--- src/rtl/needle_reward_ledger_if.sv ---
// Verdict-in / payout-out handshake bundle for the reward ledger.
interface needle_reward_ledger_if #(
    parameter int unsigned REWARD_W = 32
);
    logic                in_valid;
    logic                in_ready;
    logic [REWARD_W-1:0] in_reward;
    logic                in_boost;
    logic                out_valid;
    logic                out_ready;
    logic [REWARD_W-1:0] out_amount;
    logic                out_bonus;

    modport master (
        output in_valid, in_reward, in_boost, out_ready,
        input  in_ready, out_valid, out_amount, out_bonus
    );

    modport slave (
        input  in_valid, in_reward, in_boost, out_ready,
        output in_ready, out_valid, out_amount, out_bonus
    );
endinterface

--- src/rtl/needle_reward_ledger.sv ---
// Qualifies reward verdicts, tracks hit streaks with a bonus, keeps saturating
// totals and queues each rewarded hit in a first-word-fall-through payout FIFO.
module needle_reward_ledger #(
    parameter int unsigned REWARD_W    = 32,
    parameter int unsigned ACC_W       = 48,
    parameter int unsigned FIFO_DEPTH  = 4,
    parameter int unsigned STREAK_LEN  = 3,
    parameter int unsigned BONUS_UNITS = 125
) (
    input  logic                          clk,
    input  logic                          rst_n,
    needle_reward_ledger_if.slave         bus,
    output logic [ACC_W-1:0]              total_reward,
    output logic [15:0]                   found_count,
    output logic [15:0]                   mismatch_count,
    output logic [7:0]                    streak,
    output logic                          overflow,
    output logic [$clog2(FIFO_DEPTH):0]   fifo_level
);
    localparam int unsigned PW = $clog2(FIFO_DEPTH);

    logic [REWARD_W-1:0] mem_amount [FIFO_DEPTH];
    logic                mem_bonus  [FIFO_DEPTH];
    logic [PW-1:0]       rd_ptr;
    logic [PW-1:0]       wr_ptr;

    logic                accept;
    logic                hit;
    logic                mismatch;
    logic                push;
    logic                pop;
    logic                bonus;
    logic [7:0]          streak_inc;
    logic [7:0]          streak_next;
    logic [REWARD_W:0]   amount_sum;
    logic                amount_sat;
    logic [REWARD_W-1:0] amount;
    logic [ACC_W:0]      total_sum;
    logic                total_sat;
    logic [ACC_W-1:0]    total_next;

    // Ready depends only on the registered level, so a pop never opens a full FIFO early.
    assign bus.in_ready   = rst_n && (fifo_level != (PW+1)'(FIFO_DEPTH));
    assign bus.out_valid  = (fifo_level != '0);
    assign bus.out_amount = mem_amount[rd_ptr];
    assign bus.out_bonus  = mem_bonus[rd_ptr];

    always_comb begin
        accept      = bus.in_valid && bus.in_ready;
        hit         = bus.in_boost && (bus.in_reward != '0);
        mismatch    = bus.in_boost != (bus.in_reward != '0);
        push        = accept && hit;
        pop         = bus.out_valid && bus.out_ready;
        streak_inc  = (streak == 8'hFF) ? 8'hFF : streak + 8'd1;
        bonus       = (streak_inc == 8'(STREAK_LEN));
        streak_next = bonus ? '0 : streak_inc;
        amount_sum  = {1'b0, bus.in_reward} + (bonus ? (REWARD_W+1)'(BONUS_UNITS) : '0);
        amount_sat  = amount_sum[REWARD_W];
        amount      = amount_sat ? '1 : amount_sum[REWARD_W-1:0];
        total_sum   = {1'b0, total_reward} + (ACC_W+1)'(amount);
        total_sat   = total_sum[ACC_W];
        total_next  = total_sat ? '1 : total_sum[ACC_W-1:0];
    end

    always_ff @(posedge clk or negedge rst_n) begin
        if (!rst_n) begin
            for (int unsigned i = 0; i < FIFO_DEPTH; i++) begin
                mem_amount[i] <= '0;
                mem_bonus[i]  <= 1'b0;
            end
            rd_ptr         <= '0;
            wr_ptr         <= '0;
            fifo_level     <= '0;
            total_reward   <= '0;
            found_count    <= '0;
            mismatch_count <= '0;
            streak         <= '0;
            overflow       <= 1'b0;
        end else begin
            if (accept && mismatch) begin
                mismatch_count <= mismatch_count + 16'd1;
            end
            if (accept) begin
                streak <= hit ? streak_next : '0;
            end
            if (push) begin
                mem_amount[wr_ptr] <= amount;
                mem_bonus[wr_ptr]  <= bonus;
                wr_ptr             <= wr_ptr + PW'(1);
                total_reward       <= total_next;
                found_count        <= found_count + 16'd1;
                if (amount_sat || total_sat) begin
                    overflow <= 1'b1;
                end
            end
            if (pop) begin
                rd_ptr <= rd_ptr + PW'(1);
            end
            case ({push, pop})
                2'b10:   fifo_level <= fifo_level + (PW+1)'(1);
                2'b01:   fifo_level <= fifo_level - (PW+1)'(1);
                default: fifo_level <= fifo_level;
            endcase
        end
    end
endmodule

--- src/flat_wrapper.sv ---
// flat-port wrapper written by rule: the top's interface ports become plain ports
module needle_reward_ledger_flat 
#(
    parameter int unsigned REWARD_W    = 32,
    parameter int unsigned ACC_W       = 48,
    parameter int unsigned FIFO_DEPTH  = 4,
    parameter int unsigned STREAK_LEN  = 3,
    parameter int unsigned BONUS_UNITS = 125
)
  (clk, rst_n, total_reward, found_count, mismatch_count, streak, overflow, fifo_level, bus_in_valid, bus_in_reward, bus_in_boost, bus_out_ready, bus_in_ready, bus_out_valid, bus_out_amount, bus_out_bonus);
  needle_reward_ledger_if #(.REWARD_W(REWARD_W)) bus_i ();
  input  logic clk;
  input  logic rst_n;
  output logic [ACC_W-1:0] total_reward;
  output logic [15:0] found_count;
  output logic [15:0] mismatch_count;
  output logic [7:0] streak;
  output logic overflow;
  output logic [$clog2(FIFO_DEPTH):0] fifo_level;
  input wire logic [$bits(bus_i.in_valid)-1:0] bus_in_valid;
  input wire logic [$bits(bus_i.in_reward)-1:0] bus_in_reward;
  input wire logic [$bits(bus_i.in_boost)-1:0] bus_in_boost;
  input wire logic [$bits(bus_i.out_ready)-1:0] bus_out_ready;
  output wire logic [$bits(bus_i.in_ready)-1:0] bus_in_ready;
  output wire logic [$bits(bus_i.out_valid)-1:0] bus_out_valid;
  output wire logic [$bits(bus_i.out_amount)-1:0] bus_out_amount;
  output wire logic [$bits(bus_i.out_bonus)-1:0] bus_out_bonus;
  assign bus_i.in_valid = bus_in_valid;
  assign bus_i.in_reward = bus_in_reward;
  assign bus_i.in_boost = bus_in_boost;
  assign bus_i.out_ready = bus_out_ready;
  assign bus_in_ready = bus_i.in_ready;
  assign bus_out_valid = bus_i.out_valid;
  assign bus_out_amount = bus_i.out_amount;
  assign bus_out_bonus = bus_i.out_bonus;
  needle_reward_ledger #(.REWARD_W(REWARD_W), .ACC_W(ACC_W), .FIFO_DEPTH(FIFO_DEPTH), .STREAK_LEN(STREAK_LEN), .BONUS_UNITS(BONUS_UNITS)) u_core (.clk(clk), .rst_n(rst_n), .bus(bus_i), .total_reward(total_reward), .found_count(found_count), .mismatch_count(mismatch_count), .streak(streak), .overflow(overflow), .fifo_level(fifo_level));
endmodule
--- config.mk ---
export PLATFORM = ihp-sg13g2
export DESIGN_NAME = needle_reward_ledger_flat
export DESIGN_NICKNAME = d
export VERILOG_FILES = /design/src/rtl/needle_reward_ledger_if.sv /design/src/rtl/needle_reward_ledger.sv /design/src/flat_wrapper.sv
export SDC_FILE = /design/constraint.sdc
export NUM_CORES = 1
export LEC_CHECK = 0
export BUFFER_PORTS_ARGS = -buffer_cell sg13g2_buf_4
export CORE_ASPECT_RATIO = 0.5
export CORE_UTILIZATION = 60
export DETAILED_ROUTE_END_ITERATION = 12
export GPL_TIMING_DRIVEN = 0
export PLACE_DENSITY_LB_ADDON = 0.15
export REMOVE_ABC_BUFFERS = 1
export SLEW_MARGIN = 20
export SYNTH_ARGS = -nofsm -noshare
export SYNTH_HDL_FRONTEND = slang
export SYNTH_SLANG_ARGS = --single-unit
--- constraint.sdc ---
create_clock -name clk -period 4.1 [get_ports clk]
set_clock_uncertainty 0.2 [all_clocks]
set_input_delay 1.025 -clock clk [delete_from_list [all_inputs] [get_ports clk]]
set_output_delay 1.025 -clock clk [all_outputs]
set_load 0.01 [all_outputs]
==> impl_results.md, run 1 <==
* Status: completed
* FF+latch count, synth at 228
* R2R Path End: u_core.total_reward[6]
* Syn Area/Cell at 16.1 um2
* Critical path endpoint: u_core.total_reward[45]
* CTS tree: built
* Synth area leader: dfrbpq_1
* Worst path top cell family by delay: compound AO/OA/AOI/OAI gates
* Final Slew Violations at 0
* Syn Inst Count at 1571
* Max-fanout violation count at 0
* Antenna Nets Post-Route at 0
* Slowest cell on crit path: or4_1
* Slew HR at 0.828
* Worst min path class: reg -> reg
* Metal2 wire length at 28.5 mm
* First-pass GRT wire length at 89.6 mm
* XOR/XNOR Fraction of Synth Area at 0.0574
* Die X at 325 um
* H-tree Lvls at 3
* Register area share after synthesis at 0.442
* Pre-antenna DRT Iters at 5
* Max Freq at 0.249 GHz
* Clock Latency Late Sink at 260 ps
* Die area at 0.0586 mm2
* Final setup violation count at 0
* FF-to-FF setup slack at 300 ps
* Yosys cell types at 36
* Simple-gate area share of the yosys netlist at 0.210
* Starting Density at 0.607
* Antenna violations before repair at 0
* Compound-gate portion of the synthesized area at 0.136
* Clk root buf: buf_16
* Dpl cells at 1752
* Ant diodes at 0
* # IOs at 164
* Critical Path Max Stage Delay at 220 ps
* Clk sink count at 228
* Clock tree buffer depth at 3
* Share of cells above drive strength 1 at 0.175
* Final hold violation count at 0
* Total chip power at 0.00997 W
* CTS buffer count at 38
* CP bufs+invs at 6
* Post-synthesis cell area at 0.0253 mm2
* Critical Path Start: bus_in_reward[21]
* CP dominant cell by count: buf_2
* Die Ht at 180 um
* Critical Path AT at 3950 ps
* Std cell rows at 38
* Drt initial violations at 1033
* Req. time, crit path at 4030 ps
* VDD IR max at 0.00949 V
* Clock Pin Slew Worst Setup and Hold Paths at 20 ps
* Worst path cell trace: buf_4, nand4_1, buf_2, nor4_2, buf_2, a221oi_1, buf_2, a22oi_1, buf_4, xnor2_1, or4_1, a221oi_1, o21ai_1, a21oi_1, o21ai_1, nand2_1, a22oi_1, buf_8, nor3_1, xnor2_1, nand2_1
* # hold bufs at CTS at 0
* Slew @ Worst Pin at 430 ps
* Mux cell area share after synthesis at 0.0877
* Gr usage total at 0.127
* Wire length on Metal4 at 4.05 mm
* Post-DR vias/cell at 6.77
* Final Critical Period at 4020 ps
* Max Cap Viol at 0
* Remaining global-route overflow at 0
* Crit Path Class: in -> reg
* DRC errors left at 0
* Largest net degree at the start of global routing at 9
* Gp weighted congestion at 0.517
* Synth top area share at 0.442
* Vias at 13000
* Synth Flop Type: dfrbpq_1
* Wire length per cell at 31.0 um
* Reg2reg start: u_core.streak[1]
* P&R area growth vs syn at 22.4%
* Pwr/cell area at 322 mW/mm2
* Synth warn at 1
* WL Metal3 at 26.7 mm
* Wirelength, routed at 59.3 mm
* Reg2Reg Depth at 23
* Period utilisation layout at 0.980
* RSZ-0062 raised after global routing: true
* Final TNS setup at 0 ps
* Critical Path Source Type: primary input
* Largest family of logic cells by synthesized area: simple AND/OR/NAND/NOR gates
* Crit. path cell count at 21
* Final non-filler cell total at 1914
* Vias in the first global route at 12700
* Largest cells by area after synthesis: dfrbpq_1 44%, o21ai_1 6.1%, nand2_1 5.0%, mux4_1 5.0%, xnor2_1 4.5%
* Leakage power at 925 nW
* Crit Path Max Fanout at 7
* N_taps at 0
* Core area at 0.0416 mm2
* Worst setup EP type: flop
* Hpwl dp at 45.1 mm
* Final nets at 1949
* PortBufs at 163
## power breakdown
| part | total, W | internal (W) | switching [W] |
|---|---|---|---|
| logic | 0.00321 | 0.00165 | 0.00157 |
| clock network | 0.00216 | 0.00146 | 0.000700 |
| registers | 0.00460 | 0.00419 | 0.000407 |
## routing by layer
layer / GRT usage / vias up / part of all wire
Metal5: 0 / - / 0.0012
Metal3: 0.211 / 614 / 0.45
Metal1: - / 6350 / -
Metal4: 0.00679 / 15 / 0.068
Metal2: 0.300 / 5981 / 0.48
## state kept, by name, indices dropped and copies added (netlist names)
signal / cells
u_core.mem_bonus: 4
u_core.found_count: 16
u_core.rd_ptr: 2
u_core.overflow: 1
u_core.total_reward: 48
u_core.wr_ptr: 2
u_core.mismatch_count: 16
u_core.streak: 8
u_core.mem_amount: 128
u_core.fifo_level: 3
## through the flow
step	util	hold WS (ps)	instance area (um2)	worst slack [ps]
6_report	0.744	80.8	31000	82.7
5_1_grt	0.744	91.8	31000	-108
4_1_cts	0.719	82.3	29900	2.21
3_5_place_dp	0.660	75.4	27500	-1100
3_3_place_gp	0.633	70.8	26300	-2420
2_1_floorplan	-	62.2	24000	-678
## layout by cell type, fill, tap and decap left out, types with 26 or more instances in the layout
master,synthesis,final
a21oi_1,104,96
nor2_1,123,111
mux2_1,53,52
a22oi_1,26,26
xnor2_1,78,78
buf_1,88,217
dfrbpq_1,228,228
mux4_1,33,33
nand3_1,50,50
nand2_1,175,172
inv_1,68,68
nand2b_1,29,29
and2_1,40,35
o21ai_1,171,171
buf_4,17,179
buf_16,0,43
nor3_1,39,34
nand4_1,30,30
buf_2,27,27
a21o_1,33,32
## Yosys cell counts (33+ instances only)
| library cell | number |
|---|---|
| inv_1 | 68 |
| nor2_1 | 123 |
| nor3_1 | 39 |
| nand3_1 | 50 |
| o21ai_1 | 171 |
| mux2_1 | 53 |
| dfrbpq_1 | 228 |
| a21o_1 | 33 |
| buf_1 | 88 |
| nand2_1 | 175 |
| xnor2_1 | 78 |
| a21oi_1 | 104 |
| and2_1 | 40 |
| mux4_1 | 33 |
## worst min path at each step
stage | to | cells after the start | from | slack, ps
after floorplan | u_core.mem_amount[64] | 2 | u_core.mem_amount[64] | 60
after global placement | u_core.mem_bonus[1] | 2 | u_core.mem_bonus[1] | 70
after detailed placement | u_core.mem_amount[34] | 2 | u_core.mem_amount[34] | 80
after CTS | u_core.mem_amount[34] | 2 | u_core.mem_amount[34] | 80
after global routing | u_core.found_count[15] | 1 | u_core.found_count[15] | 90
final | u_core.mem_amount[103] | 2 | u_core.mem_amount[103] | 80
## cell type report
class | instances | area (um2)
clock inverters | 1 | 10.9
multi-input cells | 1135 | 12700
fillers | 1754 | 10700
clock buffers | 41 | 1860
inverters | 68 | 370
repair buffers | 441 | 4890
flip-flops and latches | 228 | 11200
## tightest hold or removal path, stage by stage (launching register included)
cell and delay [ps]:
dfrbpq_1 170, nand2_1 40, o21ai_1 40
## cells by family (layout without fill, tap and decap cells)
family / count (synthesis) / after routing
AO/OA/AOI/OAI: 351 / 351
buffers and inverters: 208 / 551
AND/OR/NAND/NOR: 598 / 598
flip-flops: 228 / 228
XOR/XNOR: 100 / 100
multiplexers: 86 / 86
## timing repair
| item | CTS | global route |
|---|---|---|
| resized for setup | 59 | 82 |
| pin swaps | 21 | 60 |
| endpoints found under the setup margin | 83 | 54 |
| setup buffers | 50 | 73 |
(Power assumes the default switching activity.)
==> inputs of run 2 (changes only) <==
--- a/config.mk
+++ b/config.mk
@@ -8,6 +8,7 @@
 export BUFFER_PORTS_ARGS = -buffer_cell sg13g2_buf_4
 export CORE_ASPECT_RATIO = 0.5
 export CORE_UTILIZATION = 60
+export CTS_CLUSTER_DIAMETER = 80
 export DETAILED_ROUTE_END_ITERATION = 12
 export GPL_TIMING_DRIVEN = 0
 export PLACE_DENSITY_LB_ADDON = 0.15
==> constraint.sdc (replaced) <==
create_clock -name clk -period 3.9 [get_ports clk]
set_clock_uncertainty 0.2 [all_clocks]
set_input_delay 0.975 -clock clk [delete_from_list [all_inputs] [get_ports clk]]
set_output_delay 0.975 -clock clk [all_outputs]
set_load 0.05 [all_outputs]
==> run 2 against run 1 <==
  * The run now ends with setup timing unresolved
  * Final area rose by 3.2%
  * Routed wire length rose by 6.2%
  * Global-route usage rose by 0.47 points
  * Clock power rose by 6%
  * Core utilization rose by 2.3 points
  * Largest cell class unchanged
  * Register-to-register slack got worse by 160 ps
==> impl_results.md, run 2 (synthesized netlist as in run 1, its figures left out) <==
* Status: complete, but fails checks
* Failing checks: setup timing
* Ant diodes at 0 (unchanged)
* Antenna violations before repair at 0 (unchanged)
* # hold bufs at CTS at 0 (unchanged)
* Drt initial violations at 1272 (+23%)
* Core area at 0.0416 mm2 (unchanged)
* Max-fanout violation count at 0 (unchanged)
* Post-DR vias/cell at 6.85 (+1.2%)
* Slowest cell on crit path: a21o_1
* Worst path top cell family by delay: buffers and inverters
* Final hold violation count at 0 (unchanged)
* P_int at 0.00774 W (+6.1%)
* Clock tree buffer depth at 3 (unchanged)
* Critical Path Max Stage Delay at 190 ps (-30 ps)
* Worst min path class: reg -> reg
* Multi-input logic area at 0.0127 mm2 (+0.39%)
* Gp weighted congestion at 0.517 (unchanged)
* Clock Pin Slew Worst Setup and Hold Paths at 20 ps (about the same)
* Worst setup EP type: flop
* Die X at 325 um (unchanged)
* Largest net degree at the start of global routing at 9 (unchanged)
* Net Sw Frac at 0.323 (+0.0549)
* Clk pwr share at 0.199 (-0.017)
* Clk sink count at 228 (unchanged)
* Clk root buf: buf_16
* P&R area growth vs syn at 26.3%
* Slew @ Worst Pin at 445 ps (+14.7 ps)
* Crit. path cell count at 26 (+24%)
* Worst Hold End: u_core.mem_amount[62]
* CTS buffer count at 38 (unchanged)
* Max reg flops at 128 (unchanged)
* PortBufs at 163 (unchanged)
* FF-to-FF setup slack at 140 ps (-160 ps)
* Final non-filler cell total at 1989 (+3.9%)
* CTS tree: built
* Critical Path Source Type: primary input
* Final Critical Period at 3920 ps
* Wire length per cell at 31.7 um (+2.2%)
* Die Ht at 180 um (unchanged)
* Max Cap Viol at 0 (unchanged)
* Final nets at 2024 (+3.8%)
* RSZ-0062 raised after global routing: true
* CP bufs+invs at 11 (+5)
* Vias at 13600 (+5.1%)
* Most frequent cells in the layout: 286 x buf_1, 228 x dfrbpq_1, 172 x nand2_1, 171 x o21ai_1, 169 x buf_4
* Leakage power at 892 nW (-3.5%)
* Antenna Nets Post-Route at 0 (unchanged)
* H-tree Lvls at 3 (unchanged)
* First-pass GRT wire length at 92.6 mm (+3.4%)
* Clock Latency Late Sink at 260 ps (about the same)
* Vias in the first global route at 13100 (+3.2%)
* Biggest register: u_core.mem_amount
* Reg2reg start: u_core.streak[1]
* N_taps at 0 (unchanged)
* Most common cell after layout, fill and taps aside: buf_1
* Gr usage total at 0.132 (+0.00468)
* Crit Path Class: in -> reg
* Worst Hold Depth at 2 (unchanged)
* Pwr/cell area at 358 mW/mm2 (+11%)
* R2R Path End: u_core.total_reward[21]
* Std cell rows at 38 (unchanged)
* Critical Path Start: bus_in_reward[1]
* Setup ws final at -21.6 ps (-104 ps)
* Final TNS setup at -39.2 ps (-39.2 ps)
* Die area at 0.0586 mm2 (unchanged)
* Reg2Reg Depth at 23 (unchanged)
* Dpl cells at 1752 (unchanged)
* Biggest regs: u_core.mem_amount (128), u_core.total_reward (48)
* Starting Density at 0.607 (unchanged)
* Pre-antenna DRT Iters at 5 (unchanged)
* Share of cells above drive strength 1 at 0.177 (+0.00195)
* Final setup violation count at 2 (+2)
* Final core occ at 0.767 (+0.0235)
* Part of the power in combinational logic at 0.377 (+0.055)
* Hpwl dp at 45.1 mm (unchanged)
* Critical Path AT at 3860 ps (-90 ps)
* Final Slew Violations at 0 (unchanged)
* Crit Path Max Fanout at 8 (+1)
* Switch Pwr at 0.00369 W (+38%)
* Hold wc startpoint: u_core.mem_amount[62]
* Period utilisation layout at 1.01
* Slew HR at 0.822 (-0.00585)
* VDD IR max at 0.0138 V (+45%)
* CP dominant cell by count: buf_8
* Max Freq at 0.255 GHz
* Storage cell area at 0.0112 mm2 (unchanged)
* Wirelength, routed at 63.0 mm (+6.2%)
* # IOs at 164 (unchanged)
* Min Hold Slack at 80.9 ps (+0.104 ps)
* Seq pwr share at 0.424 (-0.038)
* DRC errors left at 0 (unchanged)
* Fillers at 1640 (-6.5%)
* Remaining global-route overflow at 0 (unchanged)
* Req. time, crit path at 3840 ps (-190 ps)
-- run 2: cell types whose count changed in the layout (fill, tap and decap cells not counted), sizes merged --
cell	delta
buf	+75
-- run 2: worst max-delay path by stage --
| stage | endpoint | slack, ps |
|---|---|---|
| 2_1_floorplan | u_core.total_reward[14] | -830 |
| 3_3_place_gp | u_core.mem_amount[6] | -2570 |
| 3_5_place_dp | u_core.total_reward[18] | -1250 |
| 4_1_cts | u_core.total_reward[31] | 7 |
| 5_1_grt | u_core.total_reward[20] | -150 |
| 6_report | u_core.total_reward[21] | -20 |
-- run 2: through the flow --
| step | instance area, um2 | setup WS, ps | total power (W) |
|---|---|---|---|
| 3_5_place_dp | 27500 | -1250 | 0.00888 |
| 4_1_cts | 30600 | 7.28 | 0.0112 |
| 5_1_grt | 31900 | -152 | 0.0119 |
| 6_report | 31900 | -21.6 | 0.0114 |
| 2_1_floorplan | 24000 | -829 | 0.00751 |
| 3_3_place_gp | 26300 | -2570 | 0.00877 |
-- run 2: power by group through the flow --
stage / registers [W] / logic [W] / clock network (W)
6_report: 0.00485 / 0.00431 / 0.00228
4_1_cts: 0.00483 / 0.00413 / 0.00228
3_3_place_gp: 0.00501 / 0.00375 / 0
3_5_place_dp: 0.00485 / 0.00403 / 0
5_1_grt: 0.00491 / 0.00458 / 0.00237
2_1_floorplan: 0.00525 / 0.00227 / 0
-- run 2: layer usage --
layer,share of wire,wire length (um),global-route usage
Metal3,0.44,27700,0.214
Metal4,0.084,5300,0.0117
Metal2,0.48,30000,0.313
Metal5,0.00083,52,0
-- run 2: area by class of cell --
type                    count  area share
clock buffers              41      0.0582
multi-input cells        1135       0.398
flip-flops and latches    228       0.350
inverters                  68      0.0116
repair buffers            516       0.182
clock inverters             1    0.000341
-- run 2: worst min-delay path, delay by kind of cell, from the launching register on --
kind / cells / cell delay, ps
and+or+nand+nor: 1 / 40
DFF: 1 / 170
AOI/OAI and AO/OA: 1 / 40
-- run 2: timing repair --
item / in CTS / in global routing
setup buffers: 121 / 101
resized for setup: 89 / 94
hold endpoints to repair: 0 / 0
setup endpoints to repair: 124 / 59
pin swaps: 33 / 82
==> inputs of run 3 (changes only) <==
==> constraint.sdc (replaced) <==
create_clock -name clk -period 3.93 [get_ports clk]
set_clock_uncertainty 0.2 [all_clocks]
set_input_delay 0.9825 -clock clk [delete_from_list [all_inputs] [get_ports clk]]
set_output_delay 0.9825 -clock clk [all_outputs]
set_load 0.05 [all_outputs]
==> run 3 against run 2 <==
  * The run still ends with setup timing unresolved
  * Critical path depth increased by 2
  * Final area is 1.3% lower
  * Critical endpoint is now u_core.total_reward[12]
  * Clock power about the same
  * Largest cell class unchanged
  * Sequential share of layout area rose by 0.47 points
==> impl_results.md, run 3 (synthesized netlist as in run 1, its figures left out) <==
* N_taps at 0 (unchanged)
* Clock Latency Late Sink at 260 ps (about the same)
* Multi-input logic area at 0.0127 mm2 (-0.11%)
* Ant diodes at 0 (unchanged)
* P_int at 0.00768 W (-0.82%)
* Setup ws final at -34.7 ps (-13.1 ps)
* Wire length per cell at 31.8 um (+0.27%)
* Most frequent cells in the layout: 254 x buf_1, 228 x dfrbpq_1, 173 x buf_4, 172 x nand2_1, 171 x o21ai_1
* Slew @ Worst Pin at 438 ps (-6.79 ps)
* Crit Path Class: in -> reg
* Max Cap Viol at 0 (unchanged)
* Critical path endpoint: u_core.total_reward[12]
* Pwr/cell area at 360 mW/mm2 (+0.48%)
* Period utilisation layout at 1.01
* Clk sink count at 228 (unchanged)
* Worst min path class: reg -> reg
* Std cell rows at 38 (unchanged)
* Reg2reg start: u_core.streak[1]
* DRC errors left at 0 (unchanged)
* Crit Path Max Fanout at 8 (unchanged)
* Wirelength, routed at 62.3 mm (-1.1%)
* Final setup violation count at 14 (+12)
* Critical Path Start: bus_in_reward[21]
* Vias in the first global route at 12900 (-1.2%)
* CTS buffer count at 38 (unchanged)
* Final Slew Violations at 0 (unchanged)
* Antenna violations before repair at 0 (unchanged)
* Clk root buf: buf_16
* Starting Density at 0.607 (unchanged)
* Clock tree buffer depth at 3 (unchanged)
* Pre-antenna DRT Iters at 5 (unchanged)
* Slew HR at 0.825 (+0.00271)
* Core area at 0.0416 mm2 (unchanged)
* Worst setup EP type: flop
* Seq pwr share at 0.424 (about the same)
* Max-fanout violation count at 0 (unchanged)
* Vias at 13600 (-0.37%)
* Storage cell area at 0.0112 mm2 (unchanged)
* Final hold violation count at 0 (unchanged)
* Most common cell after layout, fill and taps aside: buf_1
* R2R Path End: u_core.total_reward[21]
* RSZ-0062 raised after global routing: true
* Fillers at 1690 (+3.0%)
* PortBufs at 163 (unchanged)
* # IOs at 164 (unchanged)
* Switch Pwr at 0.00366 W (-0.90%)
* CTS tree: built
* Die X at 325 um (unchanged)
* Largest net degree at the start of global routing at 9 (unchanged)
* Failing checks: setup timing
* Clk pwr share at 0.199 (about the same)
* Post-DR vias/cell at 6.92 (+1.0%)
* Remaining global-route overflow at 0 (unchanged)
* Die Ht at 180 um (unchanged)
* Net Sw Frac at 0.323 (about the same)
* Hpwl dp at 45.1 mm (unchanged)
* Part of the power in combinational logic at 0.377 (about the same)
* Req. time, crit path at 3860 ps (+20 ps)
* H-tree Lvls at 3 (unchanged)
* Die area at 0.0586 mm2 (unchanged)
* Drt initial violations at 1107 (-13%)
* FF-to-FF setup slack at 230 ps (+90 ps)
* Final TNS setup at -233 ps (-194 ps)
* Leakage power at 905 nW (+1.4%)
* Max Freq at 0.252 GHz
* Clock Pin Slew Worst Setup and Hold Paths at 20 ps (about the same)
* VDD IR max at 0.00784 V (-43%)
* Gp weighted congestion at 0.517 (unchanged)
* Gr usage total at 0.130 (-0.00182)
* Min Hold Slack at 80.3 ps (-0.685 ps)
* Critical Path Source Type: primary input
* Pre-CTS WS at -1230 ps (+22.5 ps)
* Biggest regs: u_core.mem_amount (128), u_core.total_reward (48)
* Biggest register: u_core.mem_amount
* Share of cells above drive strength 1 at 0.181 (+0.00355)
* First-pass GRT wire length at 91.5 mm (-1.2%)
* P&R area growth vs syn at 24.6%
* Antenna Nets Post-Route at 0 (unchanged)
* Critical Path AT at 3890 ps (+30 ps)
* Final nets at 1996 (-1.4%)
* Max reg flops at 128 (unchanged)
* Final Critical Period at 3960 ps
* Reg2Reg Depth at 22 (-4.3%)
* Status: complete, but fails checks
* Worst Hold Depth at 2 (unchanged)
[run 3: final cells by class]
type	instances	area share
clock buffers	41	0.0590
flip-flops and latches	228	0.354
clock inverters	1	0.000345
multi-input cells	1135	0.403
inverters	68	0.0117
repair buffers	488	0.172
[run 3: routing by layer]
layer,track usage,wire length [um],vias to the layer above
Metal3,0.213,27300,814
Metal2,0.309,29600,6274
Metal1,-,-,6448
Metal5,0,258,-
Metal4,0.00861,5040,37
[run 3: stage by stage]
stage	instance area (um2)	instances	util	total power, W
after floorplan	24000	1431	-	0.00746
after global placement	26300	1594	0.633	0.00870
after detailed placement	27500	1752	0.660	0.00881
final	31500	1961	0.757	0.0113
after CTS	30300	1883	0.728	0.0112
after global routing	31500	1961	0.757	0.0118
[run 3: worst min path at each step]
stage,to,slack [ps],from
floorplan,u_core.mem_amount[64],60,u_core.mem_amount[64]
global placement,u_core.mem_bonus[1],70,u_core.mem_bonus[1]
detailed placement,u_core.mem_amount[34],80,u_core.mem_amount[34]
CTS,u_core.mem_amount[34],80,u_core.mem_amount[34]
global route,u_core.found_count[15],90,u_core.found_count[15]
finish,u_core.mem_amount[34],80,u_core.mem_amount[34]
[run 3: critical path, stage by stage]
cell and delay, ps:
buf_16 50, nand4_1 150, buf_2 130, nor4_2 180, buf_2 130, nand2_2 70, buf_8 90, buf_4 80
buf_4 100, a22oi_1 90, buf_2 130, buf_2 90, buf_2 80, a21oi_2 70, o21ai_1 210, a21oi_2 130
o21ai_1 90, o21ai_1 140, nand4_1 90, and2_1 120, nand3b_1 140, nand3_1 90, buf_4 130, buf_16 90
buf_8 80, nand2b_1 70, nand2_1 50, o21ai_1 50
[run 3: power by group through the flow]
| stage | registers, W | logic, W | clock network (W) |
|---|---|---|---|
| 2_1_floorplan | 0.00521 | 0.00225 | 0 |
| 3_3_place_gp | 0.00497 | 0.00373 | 0 |
| 3_5_place_dp | 0.00481 | 0.00400 | 0 |
| 4_1_cts | 0.00479 | 0.00409 | 0.00227 |
| 5_1_grt | 0.00487 | 0.00454 | 0.00236 |
| 6_report | 0.00480 | 0.00428 | 0.00226 |
[run 3: what timing repair did]
item	4_1_cts	5_1_grt
setup buffers	91	92
endpoints found under the setup margin	122	56
cloned	0	0
pin swaps	30	86
gates resized for setup	81	92
hold buffers	0	0
